===== src/rtl/fetch_ir_stage_pkg.sv =====
// Shared definitions for the fetch / instruction-register stage of the
// 16-bit processor: field positions, PC step, FSM state encoding and the
// sequential PC increment helper.
package fetch_ir_stage_pkg;

    localparam int          INSTR_W    = 16;
    localparam logic [15:0] PC_STEP    = 16'd2;

    // Instruction field positions inside the IR.
    localparam int          OPCODE_MSB = 15;
    localparam int          OPCODE_LSB = 12;
    localparam int          IMM8_MSB   = 7;
    localparam int          IMM8_LSB   = 0;

    // Fetch FSM: IDLE has no request outstanding, WAIT holds one request.
    typedef enum logic {
        IDLE = 1'b0,
        WAIT = 1'b1
    } fetch_state_e;

    // Next sequential PC; wraps modulo 2^16 so 16'hFFFE steps to 16'h0000.
    function automatic logic [15:0] pc_next_seq(input logic [15:0] pc);
        return pc + PC_STEP;
    endfunction

endpackage


===== src/rtl/fetch_ir_stage_if.sv =====
// Bus bundle of the fetch stage.
//   Memory side : mem_req/mem_addr out, mem_ack/mem_rdata in (one outstanding read).
//   Decode side : ir_valid/ir/ir_pc/opcode/imm8 out, ir_ready in (valid/ready),
//                 redirect_valid/redirect_offset in (taken branch for the IR).
// The master modport is the fetch stage itself; slave is its environment.
interface fetch_ir_stage_if;
    import fetch_ir_stage_pkg::*;

    logic                 mem_req;
    logic [15:0]          mem_addr;
    logic                 mem_ack;
    logic [INSTR_W-1:0]   mem_rdata;

    logic                 ir_valid;
    logic                 ir_ready;
    logic [INSTR_W-1:0]   ir;
    logic [15:0]          ir_pc;
    logic [3:0]           opcode;
    logic [7:0]           imm8;

    logic                 redirect_valid;
    logic [15:0]          redirect_offset;

    modport master (
        output mem_req, mem_addr, ir_valid, ir, ir_pc, opcode, imm8,
        input  mem_ack, mem_rdata, ir_ready, redirect_valid, redirect_offset
    );

    modport slave (
        input  mem_req, mem_addr, ir_valid, ir, ir_pc, opcode, imm8,
        output mem_ack, mem_rdata, ir_ready, redirect_valid, redirect_offset
    );

endinterface


===== src/rtl/fetch_ir_stage_br_target.sv =====
// Branch target adder for the fetch stage.
//   ir_pc  : byte address of the branching instruction
//   offset : signed word offset from se_8b_16b
//   target : ir_pc + 2 + offset*2, wrapping modulo 2^16 (carry discarded)
module fetch_ir_stage_br_target
    import fetch_ir_stage_pkg::*;
(
    input  logic [15:0] ir_pc,
    input  logic [15:0] offset,
    output logic [15:0] target
);

    // Word offset to byte offset: the dropped MSB only matters above 2^16,
    // where the sum wraps anyway, so bit 0 of the target follows ir_pc (0).
    assign target = ir_pc + PC_STEP + {offset[14:0], 1'b0};

endmodule


===== src/rtl/fetch_ir_stage.sv =====
// Instruction fetch and IR stage.
//   clk, reset_n : single clock, synchronous active-low reset
//   bus (master) : instruction-memory request/ack with one outstanding read,
//                  IR valid/ready handshake with opcode/imm8 slices, and the
//                  branch redirect (taken only when the IR is consumed).
// Holds PC, IR, IR's PC and a two-state fetch FSM.
module fetch_ir_stage #(
    parameter logic [15:0] PC_RESET = 16'h0000,
    parameter int          INSTR_W  = 16
) (
    input  logic             clk,
    input  logic             reset_n,
    fetch_ir_stage_if.master bus
);
    import fetch_ir_stage_pkg::*;

    fetch_state_e        state_r;
    fetch_state_e        state_n_s;
    logic [15:0]         pc_r;
    logic [15:0]         pc_n_s;
    logic [INSTR_W-1:0]  ir_r;
    logic [INSTR_W-1:0]  ir_n_s;
    logic [15:0]         ir_pc_r;
    logic [15:0]         ir_pc_n_s;
    logic                ir_valid_r;
    logic                ir_valid_n_s;
    logic                mem_req_r;
    logic                mem_req_n_s;
    logic                consume_s;
    logic [15:0]         target_s;

    fetch_ir_stage_br_target u_br_target (
        .ir_pc  (ir_pc_r),
        .offset (bus.redirect_offset),
        .target (target_s)
    );

    assign consume_s = ir_valid_r & bus.ir_ready;

    // Next-state and next-register logic of the fetch FSM.
    always_comb begin
        state_n_s    = state_r;
        pc_n_s       = pc_r;
        ir_n_s       = ir_r;
        ir_pc_n_s    = ir_pc_r;
        ir_valid_n_s = ir_valid_r;
        mem_req_n_s  = mem_req_r;
        case (state_r)
            IDLE: begin
                if (consume_s && bus.redirect_valid) begin
                    // Taken branch: retarget and fetch from it next cycle.
                    pc_n_s       = target_s;
                    ir_valid_n_s = 1'b0;
                    mem_req_n_s  = 1'b0;
                end else if (!ir_valid_r || consume_s) begin
                    // IR empty or draining: no ack can land in IDLE, so it empties.
                    mem_req_n_s  = 1'b1;
                    ir_valid_n_s = 1'b0;
                    state_n_s    = WAIT;
                end else begin
                    // Stalled: redirect without consume is ignored.
                    mem_req_n_s  = 1'b0;
                end
            end
            WAIT: begin
                if (bus.mem_ack) begin
                    ir_n_s       = bus.mem_rdata;
                    ir_pc_n_s    = pc_r;
                    pc_n_s       = pc_next_seq(pc_r);
                    ir_valid_n_s = 1'b1;
                    mem_req_n_s  = 1'b0;
                    state_n_s    = IDLE;
                end else begin
                    // Address and request held stable until the ack.
                    mem_req_n_s  = 1'b1;
                end
            end
            default: begin
                state_n_s    = IDLE;
                mem_req_n_s  = 1'b0;
                ir_valid_n_s = 1'b0;
            end
        endcase
    end

    // State registers; a reset abandons any outstanding request.
    always_ff @(posedge clk) begin
        if (!reset_n) begin
            state_r    <= IDLE;
            pc_r       <= PC_RESET;
            ir_r       <= {INSTR_W{1'b0}};
            ir_pc_r    <= 16'h0000;
            ir_valid_r <= 1'b0;
            mem_req_r  <= 1'b0;
        end else begin
            state_r    <= state_n_s;
            pc_r       <= pc_n_s;
            ir_r       <= ir_n_s;
            ir_pc_r    <= ir_pc_n_s;
            ir_valid_r <= ir_valid_n_s;
            mem_req_r  <= mem_req_n_s;
        end
    end

    assign bus.mem_req  = mem_req_r;
    assign bus.mem_addr = pc_r;
    assign bus.ir_valid = ir_valid_r;
    assign bus.ir       = ir_r;
    assign bus.ir_pc    = ir_pc_r;
    assign bus.opcode   = ir_r[OPCODE_MSB:OPCODE_LSB];
    assign bus.imm8     = ir_r[IMM8_MSB:IMM8_LSB];

endmodule


===== src/flat_wrapper.sv =====
// flat-port wrapper written by rule: the top's interface ports become plain ports
module fetch_ir_stage_flat import fetch_ir_stage_pkg::*;
#(
    parameter logic [15:0] PC_RESET = 16'h0000,
    parameter int          INSTR_W  = 16
)
  (clk, reset_n, bus_mem_req, bus_mem_addr, bus_ir_valid, bus_ir, bus_ir_pc, bus_opcode, bus_imm8, bus_mem_ack, bus_mem_rdata, bus_ir_ready, bus_redirect_valid, bus_redirect_offset);
  fetch_ir_stage_if bus_i ();
  input  logic clk;
  input  logic reset_n;
  output wire logic [$bits(bus_i.mem_req)-1:0] bus_mem_req;
  output wire logic [$bits(bus_i.mem_addr)-1:0] bus_mem_addr;
  output wire logic [$bits(bus_i.ir_valid)-1:0] bus_ir_valid;
  output wire logic [$bits(bus_i.ir)-1:0] bus_ir;
  output wire logic [$bits(bus_i.ir_pc)-1:0] bus_ir_pc;
  output wire logic [$bits(bus_i.opcode)-1:0] bus_opcode;
  output wire logic [$bits(bus_i.imm8)-1:0] bus_imm8;
  input wire logic [$bits(bus_i.mem_ack)-1:0] bus_mem_ack;
  input wire logic [$bits(bus_i.mem_rdata)-1:0] bus_mem_rdata;
  input wire logic [$bits(bus_i.ir_ready)-1:0] bus_ir_ready;
  input wire logic [$bits(bus_i.redirect_valid)-1:0] bus_redirect_valid;
  input wire logic [$bits(bus_i.redirect_offset)-1:0] bus_redirect_offset;
  assign bus_mem_req = bus_i.mem_req;
  assign bus_mem_addr = bus_i.mem_addr;
  assign bus_ir_valid = bus_i.ir_valid;
  assign bus_ir = bus_i.ir;
  assign bus_ir_pc = bus_i.ir_pc;
  assign bus_opcode = bus_i.opcode;
  assign bus_imm8 = bus_i.imm8;
  assign bus_i.mem_ack = bus_mem_ack;
  assign bus_i.mem_rdata = bus_mem_rdata;
  assign bus_i.ir_ready = bus_ir_ready;
  assign bus_i.redirect_valid = bus_redirect_valid;
  assign bus_i.redirect_offset = bus_redirect_offset;
  fetch_ir_stage #(.PC_RESET(PC_RESET), .INSTR_W(INSTR_W)) u_core (.clk(clk), .reset_n(reset_n), .bus(bus_i));
endmodule

===== config.mk =====
export PLATFORM = ihp-sg13g2
export DESIGN_NAME = fetch_ir_stage_flat
export DESIGN_NICKNAME = d
export VERILOG_FILES = /design/src/rtl/fetch_ir_stage_pkg.sv /design/src/rtl/fetch_ir_stage_if.sv /design/src/rtl/fetch_ir_stage_br_target.sv /design/src/rtl/fetch_ir_stage.sv /design/src/flat_wrapper.sv
export SDC_FILE = /design/constraint.sdc
export NUM_CORES = 1
export LEC_CHECK = 0
export BUFFER_PORTS_ARGS = -buffer_cell sg13g2_buf_2
export CORE_MARGIN = 25
export CORE_UTILIZATION = 55
export DETAILED_ROUTE_END_ITERATION = 10
export PLACE_DENSITY = 0.82
export SLEW_MARGIN = 20
export SYNTH_ARGS = -nofsm -noshare
export SYNTH_HDL_FRONTEND = slang
export SYNTH_SLANG_ARGS = --single-unit

===== constraint.sdc =====
create_clock -name clk -period 2.3 [get_ports clk]
set_clock_uncertainty 0.2 [all_clocks]
set_input_delay 0.115 -clock clk [delete_from_list [all_inputs] [get_ports clk]]
set_output_delay 0.115 -clock clk [all_outputs]
set_load 0.05 [all_outputs]

== Yosys cells after proc, flatten, opt, wreduce, memory -nomap -nowiden ==
Index checks and enable logic that the tools add are counted.

* Flip-flop bits (word level): 50
* Logic and storage cells: 30

* Multiplexer cells: 11
* $add $sub $neg: 3
* Bitwise operators: 2
* Reductions and logical operators: 6
* Equal/unequal tests: 3

{| class="wikitable"
|+ Operators with widths
! cell !! number
|-
| $add A16 B2 Y16 const B || 2
|-
| $mux W16 || 2
|-
| $pmux W16 S2 || 1
|-
| $add A16 B16 Y16 || 1
|-
| $mux W1 || 6
|-
| $reduce_and A2 Y1 || 3
|-
| $pmux W1 S2 || 2
|-
| $ne A3 B1 Y1 const B || 1
|-
| $ne A2 B1 Y1 const B || 1
|-
| $ne A2 B2 Y1 const B || 1
|-
| $and A1 B1 Y1 || 1
|-
| $logic_and A1 B1 Y1 || 1
|-
| $logic_not A1 Y1 || 1
|-
| $logic_or A1 B1 Y1 || 1
|-
| $not A1 Y1 || 1
|}

== Depth between registers and ports, before layout ==
Gate-level depths: netlist of run 1.

* Depth in word-level cells: 5
* Mapped depth: 11
* Depth with buffers taken out: 9

== Cells and area by module ==
Synthesis of run 1 repeated with hierarchy kept, for this count alone.

* Cell total of the unflattened synthesis: 409
* Area total of the unflattened synthesis: 5813.1 µm²

{| class="wikitable"
|+ By module, submodules not included
! module !! seq. area each (µm²) !! area an instance (µm²) !! times used !! cells each
|-
| fetch_ir_stage || 2449.4 || 4733.7 || 1 || 308
|-
| fetch_ir_stage_br_target || 0.0 || 1079.5 || 1 || 101
|}

== Least setup slack after synthesis of run 1 ==
No wires, ideal clock.

* Path type: reg2reg
* From: register u_core.ir_pc_r[1], in the netlist u_core.bus.ir_pc[1]
* To: register u_core.pc_r[14], in the netlist u_core.bus.mem_addr[14]
* Stages on the path, launching flop included: 10
* Slack: 0.387 ns
* Data required time: 1.962 ns
* Period minus slack after synthesis: 1.913 ns
* Library setup time: 0.138 ns
* Data arrival time: 1.574 ns
* Path through: dfrbpq_1 -> nor2_2 -> a221oi_1 -> o21ai_1 -> nand4_1 -> nand4_1 -> a21o_2 -> nand2_1 -> mux2_1 -> a221oi_1

* Cells in the longest elaborated chain, start to end: 4

{| class="wikitable"
|+ Ends and longest elaborated chain
! item !! RTL line !! RTL
|-
| start, declared || fetch_ir_stage.sv:23 || <nowiki>logic [15:0] ir_pc_r;</nowiki>
|-
| start signal, assigned || fetch_ir_stage.sv:99 || <nowiki>ir_pc_r <= ir_pc_n_s;</nowiki>
|-
| $add A16 B2 Y16 || fetch_ir_stage_br_target.sv:15 || <nowiki>assign target = ir_pc + PC_STEP + {offset[14:0], 1'b0};</nowiki>
|-
| $add A16 B16 Y16 || fetch_ir_stage_br_target.sv:15 ||
|-
| $mux W16 || fetch_ir_stage.sv:50 || <nowiki>if (consume_s && bus.redirect_valid) begin</nowiki>
|-
| $pmux W16 S2 || fetch_ir_stage.sv:48 || <nowiki>case (state_r)</nowiki>
|-
| end signal, assigned || fetch_ir_stage.sv:97 || <nowiki>pc_r <= pc_n_s;</nowiki>
|-
| end, declared || fetch_ir_stage.sv:19 || <nowiki>logic [15:0] pc_r;</nowiki>
|}

Every way passes these cells. The select of a mux whose other input is x is not followed.
A chain may end at the register's enable or synchronous reset.

== Worst setup path in the final report of run 1 ==
Same ends and word-level chain as after synthesis.

==> results of run 1 <==
-- synth_stat cells (9+ instances only) --
library cell,instances
xnor2_1,20
xor2_1,10
dfrbpq_1,50
a22oi_1,16
nor2_1,21
nor3_1,10
and2_1,10
nor2b_1,11
buf_1,39
o21ai_1,23
inv_1,12
nand3_1,38
nand2_1,63
a21oi_1,53
a21o_1,9
-- metal layers --
| metal | GRT usage | part of all wire | vias up |
|---|---|---|---|
| Metal5 | 0 | 0.00062 | - |
| Metal4 | 0 | 0.037 | 2 |
| Metal3 | 0.116 | 0.40 | 72 |
| Metal2 | 0.228 | 0.56 | 1492 |
| Metal1 | - | - | 1811 |
-- state kept, by name, summed over array words and instances, names as in the netlist --
register             count
u_core.bus.ir           16
u_core.bus.ir_pc        16
u_core.bus.mem_addr     16
u_core.bus.ir_valid      1
u_core.state_r           1
-- logic make-up after synthesis --
kind of cell / after synthesis / synth area share
flip-flops: 50 / 0.397
AO/OA/AOI/OAI: 110 / 0.180
other: 1 / 0.00118
XOR/XNOR: 30 / 0.0706
multiplexers: 8 / 0.0235
AND/OR/NAND/NOR: 179 / 0.247
buffers and inverters: 62 / 0.0803
-- where the power goes --
part | internal (mW) | total (mW) | switching (mW)
combinational | 0.0957 | 0.261 | 0.165
clock | 0.152 | 0.353 | 0.200
sequential | 1.20 | 1.22 | 0.0158
-- how the worst max path moves through the flow --
| stage | cells past startpoint | slack, ps | end |
|---|---|---|---|
| floorplan | 9 | 390 | u_core.bus.mem_addr[14]$_SDFFE_PN0P_ |
| global placement | 9 | 370 | u_core.bus.mem_addr[14]$_SDFFE_PN0P_ |
| detailed placement | 9 | 300 | u_core.bus.mem_addr[14]$_SDFFE_PN0P_ |
| CTS | 9 | 270 | u_core.bus.mem_addr[14]$_SDFFE_PN0P_ |
| global route | 9 | 130 | u_core.bus.mem_addr[14]$_SDFFE_PN0P_ |
| finish | 9 | 260 | u_core.bus.mem_addr[14]$_SDFFE_PN0P_ |
-- worst min-delay path: cells and delay by family --
kind	cells	cell delay [ps]
simple gates	1	40
buf+inv	1	60
xor+xnor	2	140
compound gates	1	60
-- timing repair --
action	4_1_cts	5_1_grt
setup buffers	0	0
hold buffers	21	0
hold endpoints to repair	22	0
gates resized for setup	0	0
-- area by class of cell --
class / count / area [um2] / area share
timing repair buffer: 148 / 1440 / 0.187
multi-input combinational: 327 / 3220 / 0.417
tie: 50 / 363 / 0.0471
clock inverter: 6 / 32.7 / 0.00424
inverter: 13 / 76.2 / 0.00989
clock buffer: 9 / 131 / 0.0169
sequential: 50 / 2450 / 0.318
-- stage by stage --
| stage | power [mW] | instances | setup WS [ps] |
|---|---|---|---|
| CTS | 1.84 | 603 | 272 |
| global placement | 1.46 | 567 | 373 |
| floorplan | 1.40 | 489 | 387 |
| finish | 1.83 | 603 | 255 |
| detailed placement | 1.47 | 567 | 296 |
| global route | 1.91 | 603 | 126 |
==> key figures, run 1 <==
Worst hold path
  – WHS Endpoint: u_core.bus.mem_addr[13]$_SDFFE_PN0P_
  – Hold/Removal Path Class: in -> reg
  – Worst Hold Launch: bus_redirect_offset[12]
  – Worst Hold Depth: 5

Synth
  – Register area share after synthesis: 0.397
  – Yosys top cell by area: dfrbpq_1
  – Post-Syn Instances: 440
  – YS warnings: 1
  – Unique masters post-synth: 33
  – #FFs+latches synth: 50
  – Avg Cell Area, Syn: 14.0 um2
  – Post-synth top flop: dfrbpq_1
  – Synth top area share: 0.397
  – Top cells by area, synth: dfrbpq_1 (40%), a21oi_1 (7.8%), nand2_1 (7.4%)
  – Cell Area, Synth: 6170 um2

Placement
  – PortBufs: 97
  – HPWL after detailed placement: 11500 um
  – Routability cong.: 0.522
  – Placed inst area: 7200 um2

Setup path
  – Critical path class: reg -> reg
  – Critical path buffers and inverters: 0
  – R2r startpoint: u_core.bus.ir_pc[1]$_SDFFE_PN0P_
  – Crit path largest cell delay: 270 ps
  – Worst-path maximum fanout: 4
  – Reg2reg path depth: 9
  – Setup crit start kind: flop
  – Top delay family on crit path: compound AO/OA/AOI/OAI gates
  – Worst EP required: 2190 ps
  – Launch point of the worst path: u_core.bus.ir_pc[1]$_SDFFE_PN0P_
  – Cells along the critical path: nor2_2, a221oi_1, o21ai_1, nand4_1, nand4_1, a21o_2, a21oi_2, mux2_1, a221oi_1
  – Worst r2r dst: u_core.bus.mem_addr[14]$_SDFFE_PN0P_
  – Crit. End Element: flop
  – WP data arrival: 1930 ps
  – Setup slack, reg-to-reg: 260 ps
  – Critical Path Slowest Stage Cell: a221oi_1

Layout
  – Commonest non-fill, non-tap cell in the layout: buf_2
  – Post-layout util: 0.718
  – Fraction of layout cells with a size suffix above 1: 0.189
  – Number of fill cells: 521
  – Most frequent cells in the layout: buf_2 (97), nand2_1 (63), a21oi_1 (53)
  – Area growth syn-to-layout: 25.0%
  – Nets: 636
  – Final instance area: 7710 um2
  – # diodes: 0

CTS
  – Worst skew pair latency: 230 ps
  – Clock Path Buffers: 2
  – Clk slew on worst S/H paths: 50 ps
  – Clock root buffer: buf_4
  – Total CTS buffers: 9
  – CTS Sinks: 50
  – H-tree depth: 3
  – CTS tree: built

Timing
  – Setup TNS: 0 ps
  – Hold_ws: 18.0 ps
  – Final worst-path cycle share: 0.889
  – Final min period: 2040 ps
  – Setup-failing EPs final: 0
  – Worst-Margin Slew: 286 ps
  – Max-fanout violation count: 0
  – Final Max Slew Viols: 0
  – Hold Violations, Final: 0
  – Unrepaired setup endpoints after global routing: false
  – Fmax: 0.489 GHz
  – Slew HR: 0.886

Run status
  – Outcome: completed

GRT
  – Initial antenna violation count: 0
  – Largest net degree at the start of global routing: 9
  – GRT Overall Usage: 0.0826
  – Grt total ovfl: 0
  – First-pass GRT wire length: 22800 um
  – Vias in the first global route: 3374

Floorplanning
  – Die W: 156 um
  – Initial core utilization: 0.575
  – Die area: 24300 um2
  – Std cell rows: 27
  – I/O Pins: 99
  – DIE HEIGHT: 156 um
  – # Taps: 0
  – CORE AREA: 10700 um2

Drt
  – Metal4 wire len: 536 um
  – Drt pass-1 iters: 5
  – DRC violations left: 0
  – Via Count: 3377
  – WL final: 14500 um
  – Metal3 wire len: 5780 um
  – Vias/cell: 5.60
  – DRT iter0 DRCs: 243
  – Wire per inst: 24.0 um
  – Metal2 WL: 8160 um
  – Routed Antenna Nets: 0

Power
  – Pwr Density: 237 nW/um2
  – Worst VDD drop: 2.35 mV
  – Leakage power: 230 nW

Flow run
  – Max_cap viols: 0
No activity file was read; power rests on OpenSTA's default activity.
==> run 2, diff against run 1 <==
--- a/config.mk
+++ b/config.mk
@@ -6,6 +6,7 @@
 export NUM_CORES = 1
 export LEC_CHECK = 0
 export BUFFER_PORTS_ARGS = -buffer_cell sg13g2_buf_2
+export CORE_ASPECT_RATIO = 1.2
 export CORE_MARGIN = 25
 export CORE_UTILIZATION = 55
 export DETAILED_ROUTE_END_ITERATION = 10
==> key figures, run 2 (synthesized netlist as in run 1, its figures left out) <==
GRT
  – Largest net degree at the start of global routing: 9 (unchanged)
  – First-pass GRT wire length: 22400 um (was 22800 um)
  – Vias in the first global route: 3361 (was 3374)
  – GRT Overall Usage: 0.0809 (was 0.0826)
  – Initial antenna violation count: 0 (unchanged)
  – Grt total ovfl: 0 (unchanged)

Timing
  – Slew HR: 0.864 (was 0.886)
  – Hold_ws: 16.9 ps (was 18.0 ps)
  – Fmax: 0.491 GHz (was 0.489 GHz)
  – Final worst-path cycle share: 0.885 (was 0.889)
  – Worst-Margin Slew: 340 ps (was 286 ps)
  – Setup TNS: 0 ps (unchanged)
  – Final Max Slew Viols: 0 (unchanged)
  – Max-fanout violation count: 0 (unchanged)
  – Setup-failing EPs final: 0 (unchanged)
  – Hold Violations, Final: 0 (unchanged)
  – Unrepaired setup endpoints after global routing: false (unchanged)
  – Final min period: 2040 ps (about the same)

Power
  – Leakage power: 237 nW (was 230 nW)
  – Worst VDD drop: 3.74 mV (was 2.35 mV)
  – Gate power share: 0.144 (was 0.143)
  – P_int: 1.45 mW (about the same)
  – Psw: 0.378 mW (was 0.381 mW)
  – Pwr Density: 236 nW/um2 (was 237 nW/um2)
  – Seq pwr share: 0.664 (was 0.665)
  – Clk pwr share: 0.191 (was 0.193)
  – Net Sw Frac: 0.207 (was 0.208)
  – Total power: 1.83 mW (about the same)

Layout
  – Fraction of layout cells with a size suffix above 1: 0.188 (was 0.189)
  – Nets: 640 (was 636)
  – Area growth syn-to-layout: 25.9% (was 25.0%)
  – # diodes: 0 (unchanged)
  – Final instance area: 7760 um2 (was 7710 um2)
  – Commonest non-fill, non-tap cell in the layout: buf_2 (unchanged)
  – Non-Filler Instances: 607 (was 603)
  – Most frequent cells in the layout: buf_2 (97), nand2_1 (63), a21oi_1 (53) (unchanged)
  – Number of fill cells: 538 (was 521)

Floorplanning
  – Die W: 147 um (was 156 um)
  – DIE HEIGHT: 166 um (was 156 um)
  – Std cell rows: 30 (was 27)
  – Die area: 24300 um2 (about the same)
  – # Taps: 0 (unchanged)
  – Initial core utilization: 0.567 (was 0.575)
  – CORE AREA: 10900 um2 (was 10700 um2)
  – I/O Pins: 99 (unchanged)

Drt
  – DRT iter0 DRCs: 287 (was 243)
  – WL final: 14500 um (about the same)
  – Via Count: 3447 (was 3377)
  – Drt pass-1 iters: 4 (was 5)
  – DRC violations left: 0 (unchanged)
  – Routed Antenna Nets: 0 (unchanged)
  – Vias/cell: 5.68 (was 5.60)
  – Wire per inst: 23.8 um (was 24.0 um)

CTS
  – CTS Hold Buffers Added: 24 (was 21)
  – Post-CTS Setup Repair Bufs: 0 (unchanged)
  – CTS Sinks: 50 (unchanged)
  – Clock root buffer: buf_4 (unchanged)
  – Worst skew pair latency: 230 ps (about the same)
  – H-tree depth: 3 (unchanged)
  – Clk slew on worst S/H paths: 50 ps (about the same)
  – Clock Path Buffers: 2 (unchanged)
  – Post-CTS Resized: 0 (unchanged)
  – Total CTS buffers: 9 (unchanged)
  – CTS tree: built (unchanged)

Setup path
  – Crit. End Element: flop (unchanged)
  – Launch point of the worst path: u_core.bus.ir_pc[2]$_SDFFE_PN0P_ (was u_core.bus.ir_pc[1]$_SDFFE_PN0P_)
  – Worst r2r dst: u_core.bus.mem_addr[14]$_SDFFE_PN0P_ (unchanged)
  – R2r startpoint: u_core.bus.ir_pc[2]$_SDFFE_PN0P_ (was u_core.bus.ir_pc[1]$_SDFFE_PN0P_)
  – Worst EP required: 2200 ps (was 2190 ps)
  – Critical path class: reg -> reg (unchanged)
  – WP data arrival: 1940 ps (was 1930 ps)
  – Setup slack, reg-to-reg: 260 ps (about the same)
  – Reg2reg path depth: 9 (unchanged)
  – CP endpoint: u_core.bus.mem_addr[14]$_SDFFE_PN0P_ (unchanged)
  – Worst-path maximum fanout: 5 (was 4)
  – Setup crit start kind: flop (unchanged)

Placement
  – Routability cong.: 0.537 (was 0.522)
  – HPWL after detailed placement: 11200 um (was 11500 um)
  – Placed inst area: 7210 um2 (was 7200 um2)
  – Placed Cells: 568 (was 567)
  – PortBufs: 97 (unchanged)

Worst hold path
  – Hold/Removal Path Class: in -> reg (unchanged)

Run status
  – Outcome: completed (unchanged)

Flow run
  – Max_cap viols: 0 (unchanged)
-- run 2: cell types whose count changed in the layout (fill, tap and decap cells not counted), sizes merged --
cell and change:
dlygate4sd3 +3, buf +1
-- run 2: power by group through the flow --
stage | sequential, mW | combinational [mW] | clock, mW
finish | 1.21 | 0.264 | 0.350
global route | 1.22 | 0.287 | 0.391
CTS | 1.21 | 0.261 | 0.361
detailed placement | 1.23 | 0.236 | 0
global placement | 1.23 | 0.232 | 0
floorplan | 1.26 | 0.132 | 0
-- run 2: layout make-up --
cell class | count | area, um2 | area share
multi-input combinational | 327 | 3220 | 0.414
sequential | 50 | 2450 | 0.315
timing repair buffer | 152 | 1500 | 0.193
tie | 50 | 363 | 0.0467
clock buffer | 9 | 131 | 0.0168
inverter | 13 | 76.2 | 0.00982
clock inverter | 6 | 32.7 | 0.00421
-- run 2: how the worst min path moves through the flow --
stage                             startpoint                              endpoint  slack (ps)  cells past startpoint
4_1_cts              bus_redirect_offset[12]  u_core.bus.mem_addr[13]$_SDFFE_PN0P_           2                      5
2_1_floorplan               bus_mem_rdata[0]         u_core.bus.ir[0]$_SDFFE_PN0P_          20                      2
5_1_grt               bus_redirect_offset[3]   u_core.bus.mem_addr[4]$_SDFFE_PN0P_          20                      5
6_report             bus_redirect_offset[12]  u_core.bus.mem_addr[13]$_SDFFE_PN0P_          20                      5
3_3_place_gp   u_core.bus.ir[8]$_SDFFE_PN0P_         u_core.bus.ir[8]$_SDFFE_PN0P_          90                      2
3_5_place_dp   u_core.bus.ir[8]$_SDFFE_PN0P_         u_core.bus.ir[8]$_SDFFE_PN0P_          90                      2
-- run 2: worst max-delay path: stages, from the launching register on --
cell      delay, ps
dfrbpq_1        240
nand2_2          80
a221oi_1        310
o21ai_1         180
nand4_1          90
nand4_1         210
a21o_2          220
a21oi_2          90
mux2_1          180
a221oi_1        110
-- run 2: metrics by stage --
stage / worst slack [ps] / util
3_3_place_gp: 360 / 0.662
4_1_cts: 252 / 0.713
3_5_place_dp: 273 / 0.662
5_1_grt: 37.2 / 0.713
2_1_floorplan: 387 / -
6_report: 265 / 0.713
-- run 2: metal layers --
layer	track usage	wire [um]
Metal5	0	0
Metal3	0.111	6050
Metal2	0.223	7770
Metal4	0.00259	639
